==> src/rtl/elastic_config_loader.sv <==
// Elastic configuration loader: turns a SELF-handshaked host stream of LOAD/START packets into PE context writes.
// Define CONFIG_LOADER_CHECKSUM_EN to require a trailing XOR checksum word on every LOAD packet.

module elastic_config_loader #(
  parameter int PE_NUM                  = 16,
  parameter int CONTEXT_SIZE            = 16,
  parameter int CONTEXT_SIZE_BIT_LENGTH = 4,
  parameter int DATA_WIDTH              = 32,
  parameter int INPUT_NUM_BIT_LENGTH    = 3,
  parameter int NEIGHBOR_PE_NUM         = 4,
  parameter int OPERATION_BIT_LENGTH    = 5
) (
  input  logic                               clk,
  input  logic                               reset_n,
  input  logic [DATA_WIDTH-1:0]              in_data,
  input  logic                               in_valid,
  output logic                               in_stop,
  input  logic                               clear_error,
  output logic [PE_NUM-1:0]                  config_pe_select,
  output logic                               write_config_data,
  output logic [CONTEXT_SIZE_BIT_LENGTH-1:0] config_index,
  output logic [INPUT_NUM_BIT_LENGTH-1:0]    config_input_PE_index_1,
  output logic [INPUT_NUM_BIT_LENGTH-1:0]    config_input_PE_index_2,
  output logic [NEIGHBOR_PE_NUM-1:0]         config_output_PE_index,
  output logic [OPERATION_BIT_LENGTH-1:0]    config_op,
  output logic [DATA_WIDTH-1:0]              config_const_data,
  output logic                               start_exec,
  output logic [CONTEXT_SIZE_BIT_LENGTH-1:0] mapping_context_max_id,
  output logic                               busy,
  output logic                               error
);

  localparam int CTX_W = CONTEXT_SIZE_BIT_LENGTH;
  localparam int SEL_W = INPUT_NUM_BIT_LENGTH;
  localparam int OE_W  = NEIGHBOR_PE_NUM;
  localparam int OP_W  = OPERATION_BIT_LENGTH;

  localparam logic [7:0]  OPC_LOAD  = 8'h01;
  localparam logic [7:0]  OPC_START = 8'h02;
  localparam logic [31:0] PE_LIMIT  = PE_NUM;
  localparam logic [31:0] CTX_LIMIT = CONTEXT_SIZE;

  typedef enum logic [2:0] {
    IDLE,
    CTRL,
    CONST,
    WRITE,
    START
`ifdef CONFIG_LOADER_CHECKSUM_EN
    , CHECK
`endif
  } state_e;

  state_e             state_q, state_d;
  logic [CTX_W-1:0]   counter_q, counter_d;
  logic [CTX_W-1:0]   last_q, last_d;
  logic [CTX_W-1:0]   max_id_q, max_id_d;
  logic [CTX_W-1:0]   map_max_q, map_max_d;
  logic [CTX_W-1:0]   cfg_index_q, cfg_index_d;
  logic [7:0]         pe_id_q, pe_id_d;
  logic [PE_NUM-1:0]  pe_sel_q, pe_sel_d;
  logic [SEL_W-1:0]   idx1_q, idx1_d;
  logic [SEL_W-1:0]   idx2_q, idx2_d;
  logic [OE_W-1:0]    oe_q, oe_d;
  logic [OP_W-1:0]    op_q, op_d;
  logic [DATA_WIDTH-1:0] const_q, const_d;
  logic               error_q, error_d;
`ifdef CONFIG_LOADER_CHECKSUM_EN
  logic [DATA_WIDTH-1:0] csum_q, csum_d;
`endif

  logic       accept;
  logic       set_error;
  logic [7:0] hdr_opc, hdr_pe, hdr_last, hdr_max;
  logic       load_ok, start_ok;

  // Header fields sit at fixed byte positions of the low 32 bits of the word.
  assign hdr_opc  = in_data[31:24];
  assign hdr_pe   = in_data[23:16];
  assign hdr_last = in_data[15:8];
  assign hdr_max  = in_data[7:0];

  assign load_ok  = (hdr_opc == OPC_LOAD) && ({24'd0, hdr_pe} < PE_LIMIT)
                    && ({24'd0, hdr_last} < CTX_LIMIT);
  assign start_ok = (hdr_opc == OPC_START) && ({24'd0, hdr_max} < CTX_LIMIT);

  assign accept = in_valid && !in_stop;

  // NOTE: every _d gets its hold value before the case so no path leaves a latch behind.
  always_comb begin
    state_d     = state_q;
    counter_d   = counter_q;
    last_d      = last_q;
    max_id_d    = max_id_q;
    map_max_d   = map_max_q;
    cfg_index_d = cfg_index_q;
    pe_id_d     = pe_id_q;
    pe_sel_d    = pe_sel_q;
    idx1_d      = idx1_q;
    idx2_d      = idx2_q;
    oe_d        = oe_q;
    op_d        = op_q;
    const_d     = const_q;
    set_error   = 1'b0;
`ifdef CONFIG_LOADER_CHECKSUM_EN
    csum_d      = csum_q;
`endif

    case (state_q)
      IDLE: begin
        if (accept) begin
          if (load_ok) begin
            pe_id_d   = hdr_pe;
            last_d    = hdr_last[CTX_W-1:0];
            counter_d = '0;
            state_d   = CTRL;
`ifdef CONFIG_LOADER_CHECKSUM_EN
            csum_d    = in_data;
`endif
          end else if (start_ok) begin
            max_id_d = hdr_max[CTX_W-1:0];
            state_d  = START;
          end else begin
            set_error = 1'b1;
          end
        end
      end

      CTRL: begin
        if (accept) begin
          idx1_d  = in_data[0 +: SEL_W];
          idx2_d  = in_data[SEL_W +: SEL_W];
          oe_d    = in_data[2*SEL_W +: OE_W];
          op_d    = in_data[2*SEL_W+OE_W +: OP_W];
          state_d = CONST;
`ifdef CONFIG_LOADER_CHECKSUM_EN
          csum_d  = csum_q ^ in_data;
`endif
        end
      end

      CONST: begin
        if (accept) begin
          const_d     = in_data;
          cfg_index_d = counter_q;
          for (int i = 0; i < PE_NUM; i++) begin
            pe_sel_d[i] = (pe_id_q == 8'(i));
          end
          state_d     = WRITE;
`ifdef CONFIG_LOADER_CHECKSUM_EN
          csum_d      = csum_q ^ in_data;
`endif
        end
      end

      WRITE: begin
        if (counter_q == last_q) begin
`ifdef CONFIG_LOADER_CHECKSUM_EN
          state_d = CHECK;
`else
          state_d = IDLE;
`endif
        end else begin
          counter_d = counter_q + CTX_W'(1);
          state_d   = CTRL;
        end
      end

      START: begin
        if (!error_q) begin
          map_max_d = max_id_q;
        end
        state_d = IDLE;
      end

`ifdef CONFIG_LOADER_CHECKSUM_EN
      CHECK: begin
        if (accept) begin
          if (in_data != csum_q) begin
            set_error = 1'b1;
          end
          state_d = IDLE;
        end
      end
`endif

      default: state_d = IDLE;
    endcase

    // A same-cycle error event beats clear_error.
    error_d = error_q;
    if (clear_error) error_d = 1'b0;
    if (set_error)   error_d = 1'b1;
  end

  // NOTE: state registers use <= so every flop samples the pre-edge values of its peers.
  always_ff @(posedge clk or negedge reset_n) begin
    if (!reset_n) begin
      state_q     <= IDLE;
      counter_q   <= '0;
      last_q      <= '0;
      max_id_q    <= '0;
      map_max_q   <= '0;
      cfg_index_q <= '0;
      pe_id_q     <= '0;
      pe_sel_q    <= '0;
      idx1_q      <= '0;
      idx2_q      <= '0;
      oe_q        <= '0;
      op_q        <= '0;
      const_q     <= '0;
      error_q     <= 1'b0;
`ifdef CONFIG_LOADER_CHECKSUM_EN
      csum_q      <= '0;
`endif
    end else begin
      state_q     <= state_d;
      counter_q   <= counter_d;
      last_q      <= last_d;
      max_id_q    <= max_id_d;
      map_max_q   <= map_max_d;
      cfg_index_q <= cfg_index_d;
      pe_id_q     <= pe_id_d;
      pe_sel_q    <= pe_sel_d;
      idx1_q      <= idx1_d;
      idx2_q      <= idx2_d;
      oe_q        <= oe_d;
      op_q        <= op_d;
      const_q     <= const_d;
      error_q     <= error_d;
`ifdef CONFIG_LOADER_CHECKSUM_EN
      csum_q      <= csum_d;
`endif
    end
  end

  // Stall is also raised while reset is held so the host cannot push into a block that is not running.
  assign in_stop                 = !reset_n || (state_q == WRITE) || (state_q == START);
  assign busy                    = (state_q != IDLE);
  assign write_config_data       = (state_q == WRITE);
  assign start_exec              = (state_q == START) && !error_q;
  assign config_pe_select        = pe_sel_q;
  assign config_index            = cfg_index_q;
  assign config_input_PE_index_1 = idx1_q;
  assign config_input_PE_index_2 = idx2_q;
  assign config_output_PE_index  = oe_q;
  assign config_op               = op_q;
  assign config_const_data       = const_q;
  assign mapping_context_max_id  = map_max_q;
  assign error                   = error_q;

endmodule

==> config.mk <==
export PLATFORM = ihp-sg13g2
export DESIGN_NAME = elastic_config_loader
export DESIGN_NICKNAME = d
export VERILOG_FILES = /design/src/rtl/elastic_config_loader.sv
export SDC_FILE = /design/constraint.sdc
export NUM_CORES = 1
export LEC_CHECK = 0
export BUFFER_PORTS_ARGS = -buffer_cell sg13g2_buf_2
export CELL_PAD_IN_SITES_DETAIL_PLACEMENT = 1
export CELL_PAD_IN_SITES_GLOBAL_PLACEMENT = 1
export CORE_MARGIN = 20
export CORE_UTILIZATION = 39
export DETAILED_ROUTE_END_ITERATION = 7
export PLACE_DENSITY_LB_ADDON = 0.1
export RECOVER_POWER = 100
export SLEW_MARGIN = 20
export SYNTH_ARGS = -nofsm -noshare
export SYNTH_HDL_FRONTEND = slang
export SYNTH_SLANG_ARGS = --single-unit
==> constraint.sdc <==
create_clock -name clk -period 1.4 [get_ports clk]
set_input_delay 0.14 -clock clk [delete_from_list [all_inputs] [get_ports clk]]
set_output_delay 0.14 -clock clk [all_outputs]
set_load 0.01 [all_outputs]
==> Yosys cells after proc, flatten, opt, wreduce, memory -nomap -nowiden <==
Index checks and enable logic that the tools add are counted.
{ "classes": {"n_eq_ne": 28, "n_mux": 17, "n_bitwise": 2, "n_reduce_logical": 22, "magnitude_cmp": 3, "addsub": 1} }
{ "op_table": {"columns": ["op", "count"], "rows": [
  ["8-bit by 4-bit equality test with 1-bit output (second input constant)", 8],
  ["8-bit by 3-bit equality test with 1-bit output (second input constant)", 4],
  ["8-bit by 2-bit equality test with 1-bit output (second input constant)", 3],
  ["8-bit by 5-bit less-than comparator with 1-bit output (second input constant)", 3],
  ["8-bit by 1-bit equality test with 1-bit output (second input constant)", 2],
  ["3-bit 2-to-1 mux", 5],
  ["4-bit 2-to-1 mux", 3],
  ["3-bit one-hot mux with 4 select lines", 1],
  ["4-bit AND reduction", 3],
  ["2-bit inequality test (second input constant)", 5],
  ["8-bit zero test", 1],
  ["4-bit one-hot mux with 2 select lines", 1],
  ["1-bit 2-to-1 mux", 7],
  ["3-bit by 2-bit equality test with 1-bit output (second input constant)", 2],
  ["2-bit AND reduction", 3],
  ["1-bit logical AND", 5],
  ["4-bit by 1-bit adder with 4-bit output (second input constant)", 1],
  ["4-bit equality test", 1],
  ["2-bit nonzero test", 2],
  ["3-bit by 1-bit equality test with 1-bit output (second input constant)", 1],
  ["3-bit equality test (second input constant)", 1],
  ["1-bit zero test", 3],
  ["3-bit zero test", 1],
  ["3-bit inequality test (second input constant)", 1],
  ["4 further kinds", 6]
]} }
{ "word_totals": {"word_cells": 87, "register_bits": 95, "output_inout_bits": 76, "in_bits": 36} }

==> Longest topological paths before layout <==
{ "depth": {"ltp_word": 8, "mapped_depth": 7, "depth_no_buf": 5} }

==> Worst setup path before layout <==
Ideal clock, no wire load.
{ "synth_path": {"kind": "register -> register", "startpoint": "reg state_q[0]", "endpoint": "reg idx1_q[0], in the netlist config_input_PE_index_1[0]", "synth_period_minus_slack_ps": 1066, "arrival_time_ps": 944, "required_time_ps": 1278, "n_path_buf": 1, "setup_ps": 122, "path_stages_with_launch": 6, "path_slack_ps": 334, "cell_sequence": "dfrbpq_1 -> a221oi_1 -> nand2b_1 -> nor2_2 -> buf_8 -> mux2_1"} }
{ "synth_via": {"elab_chain_cells": 6, "word_cells_on_any_way": 8, "cone_classes": "3 x eq/ne; 5 x reduce/logical"} }
{ "synth_lines": {"columns": ["item", "line_no", "source"], "rows": [
  ["start: declaration", "54", "state_e state_q, state_d;"],
  ["start signal: assignment", "217", "state_q <= state_d;"],
  ["3-bit by 2-bit equality test with 1-bit output", "238", "assign in_stop = !reset_n || (state_q == WRITE) || (state_q == START);"],
  ["1-bit logical OR (2 in a row)", "238", null],
  ["1-bit zero test", "87", "assign accept = in_valid && !in_stop;"],
  ["1-bit logical AND", "87", null],
  ["2-bit AND reduction (no line) (*)", null, null],
  ["end signal: assignment", "225", "idx1_q <= idx1_d;"],
  ["end: declaration", "62", "logic [SEL_W-1:0] idx1_q, idx1_d;"]
]} }
Mark *: on every way between the ends. The rest lies on a longest branch, timed or not.
A chain may end at the register's enable or synchronous reset.

==> Worst setup path after layout <==
{ "layout_path": {"startpoint": "in in_data[23]", "endpoint": "reg last_q[2]"} }
{ "layout_via": {"elab_chain_cells": 4} }
{ "layout_lines": {"columns": ["item", "line_no", "source"], "rows": [
  ["start: declaration", "15", "input logic [DATA_WIDTH-1:0] in_data,"],
  ["8-bit by 5-bit less-than comparator with 1-bit output", "83", "assign load_ok = (hdr_opc == OPC_LOAD) && ({24'd0, hdr_pe} < PE_LIMIT)"],
  ["1-bit logical AND", "83", null],
  ["1-bit logical AND", "84", "&& ({24'd0, hdr_last} < CTX_LIMIT);"],
  ["3-bit AND reduction (no line)", null, null],
  ["end signal: assignment", "219", "last_q <= last_d;"],
  ["end: declaration", "56", "logic [CTX_W-1:0] last_q, last_d;"]
]} }
Every way passes these cells.

==> results by group <==
Floorplan
  • Die W: 175 um
  • Die Area: 30600 um^2
  • Core area: 17800 um^2
  • # rows: 35
  • Initial core utilization: 40.0%
  • Ports: 112
  • Die height: 175 um
  • Tap cells: 0

Setup path
  • CP Capture Type: flop
  • Worst Setup Path Type: in2reg
  • CP arrival: 1540 ps
  • Worst-path maximum fanout: 8
  • Startpoint Class: input pin
  • Req. time, crit path: 1620 ps

Synth
  • Synth unique cells: 31
  • YS warnings: 1
  • Seq cells post-synth: 95
  • Ys flop type: dfrbpq_1
  • Cells after synthesis: 291
  • Sequential fraction of the synthesis area: 65.5%
  • Synth Net Count: 327
  • Syn Std Cell Area: 7110 um^2
  • Mean Syn Cell Area: 24.4 um^2

Global routing
  • Global-route wire length before repair: 22500 um
  • Total track usage: 6.65%
  • Largest net degree at the start of global routing: 17
  • Gr ovfl total: 0
  • Initial antenna violation count: 0
  • Vias in the first global route: 3140

Layout
  • FILL cells: 1130
  • # diodes: 0
  • Fraction of layout cells with a size suffix above 1: 13.6%
  • Area delta synth->final: 25.7%
  • Final core occ: 50.2%
  • Fin nets: 506

Route
  • Vias: 2776
  • Initial DRT Pass Iterations: 4
  • Top Metal Used: Metal4
  • DRC Markers: 0
  • Routed WL: 15000 um
  • DR WL Metal4: 80 um
  • Final antenna-violating net count: 0
  • Drt first-iter violations: 144
  • Metal3 Wirelength: 6960 um
  • DR WL/cell: 31.9 um
  • Via-to-Cell Ratio: 5.92
  • DRT Metal2 WL: 7920 um

Timing
  • Final Hold Viols: 0
  • Pins over their fanout limit: 1
  • Clock skew: 3.48 ps
  • Tmin final: 1320 ps
  • Fin Setup TNS: 0 ps
  • Slew HR: 90.3%
  • Max frequency: 758 MHz
  • Final Cycle Share: 94.3%
  • Max-slew violations: 0
  • Setup violators final: 0
  • Worst Max-Slew Pin Slew: 243 ps
  • RSZ-0062 raised after global routing: false

Clock network
  • Root Buffer: buf_4
  • H-tree depth: 4
  • Worst skew pair latency: 330 ps
  • Clock buffer depth: 2
  • # clock sinks: 95
  • TritonCTS clock tree: done
  • Clock slew seen by the registers of the worst setup and hold paths: 30 ps
  • Num CTS Buffers: 17

Placed design
  • Dpl hpwl: 11600 um
  • PortBufs: 111
  • Gpl congestion: 0.531

Hold path
  • HP Class: in2reg

Job
  • MaxCap Viol Count: 0

Outcome
  • Status: finished with violations
  • Failing checks: fanout limit

Power and ir drop
  • Power per cell area: 920 nW/um^2
  • P_leak: 570 nW
  • Peak supply drop: 9330 uV
cell type report:
| type | count | area [um^2] | area share (%) |
|---|---|---|---|
| sequential | 95 | 4650 | 52.1 |
| inverter | 6 | 32.7 | 0.366 |
| multi-input combinational | 179 | 2280 | 25.5 |
| clock buffer | 17 | 392 | 4.39 |
| timing repair buffer | 171 | 1570 | 17.6 |
| clock inverter | 1 | 5.44 | 0.0609 |
cell usage in the layout (no fill, tap or decap), drive strengths merged, types with 4 or more instances in the layout:
cell type / instances
nand2: 27
nand3b: 4
nor2: 8
dlygate4sd3: 28
inv: 7
dfrbpq: 95
nor4: 4
nand3: 7
nor2b: 5
and2: 8
xnor2: 4
buf: 160
mux2: 65
o21ai: 24
power by group:
group | total (mW) | internal [mW] | switching (mW)
Combinational | 1.60 | 0.834 | 0.769
Clock | 1.51 | 0.864 | 0.650
Sequential | 5.10 | 4.79 | 0.310
per-stage QoR:
stage | worst slack [ps] | instances | hold slack, ps | power (mW) | cell area [um^2]
2_1_floorplan | 334 | 291 | 214 | 6.00 | 7110
3_3_place_gp | 87.9 | 422 | 265 | 6.86 | 8230
3_5_place_dp | 68.6 | 422 | 268 | 6.90 | 8230
4_1_cts | 46.0 | 463 | 0.164 | 8.46 | 8990
5_1_grt | 6.61 | 469 | -0.308 | 8.61 | 8930
6_report | 79.9 | 469 | 23.3 | 8.22 | 8930
synthesized netlist by cell type (2+ instances only):
cell type	instances	area [um^2]
inv_1	6	32.7
buf_8	3	70.8
nand2_1	26	189
nand4_1	2	21.8
mux2_1	60	1090
nand3_1	7	63.5
xnor2_1	4	58.1
and2_1	8	72.6
dfrbpq_1	95	4650
nor2_2	2	21.8
nor2b_1	5	45.4
buf_1	4	29.0
nor3_2	3	49.0
o21ai_1	24	218
mux2_2	5	99.8
nand3b_1	4	50.8
a21oi_1	3	27.2
a22oi_1	3	32.5
a21o_1	2	25.4
buf_2	3	27.2
nor4_1	4	43.5
nor2_1	6	43.5
nand2b_1	3	27.2
and4_1	2	29.0
state kept, by name (all words and copies together), names as in the netlist:
| signal | flops |
|---|---|
| error | 1 |
| state_q | 3 |
| config_input_PE_index_2 | 3 |
| config_output_PE_index | 4 |
| config_index | 4 |
| counter_q | 4 |
| last_q | 4 |
| max_id_q | 4 |
| config_const_data | 32 |
| config_pe_select | 16 |
| mapping_context_max_id | 4 |
| config_op | 5 |
| config_input_PE_index_1 | 3 |
| pe_id_q | 8 |
cells by family after synthesis:
family,after synthesis,share of synthesized area [%]
simple gates,77,10.1
buf+inv,17,2.45
flops,95,65.5
mux,65,16.7
compound gates,33,4.47
xor+xnor,4,0.817
final timing paths:
path | slack, ps | end | from | cells past startpoint
setup / recovery | 80 | last_q[2] | in_data[23] | 7
hold / removal | 20 | config_const_data[12] | in_data[12] | 2
setup reg to reg | 110 | config_op[0] | state_q[0] | 5
hold reg to reg | 270 | pe_id_q[5] | pe_id_q[5] | 1
max in group asynchronous | 520 | config_pe_select[6] | reset_n | 4
min in group asynchronous | 260 | counter_q[1] | reset_n | 2
worst max-delay path, stage by stage:
cell	delay, ps
dlygate4sd3_1	360
buf_1	80
nor4_1	210
and4_2	270
and4_1	180
buf_4	130
mux2_1	170
routing by layer:
metal   vias up  GRT usage, %
Metal5        -             0
Metal4        0             0
Metal1     1460             -
Metal2     1301          15.9
Metal3       15          11.2
what timing repair did:
item | CTS | global route
resized for setup | 0 | 1
setup buffers | 1 | 0
hold buffers | 22 | 6
setup endpoints to repair | 1 | 2
hold endpoints to repair | 27 | 7
pin swaps | 1 | 0
(Power assumes the default switching activity.)
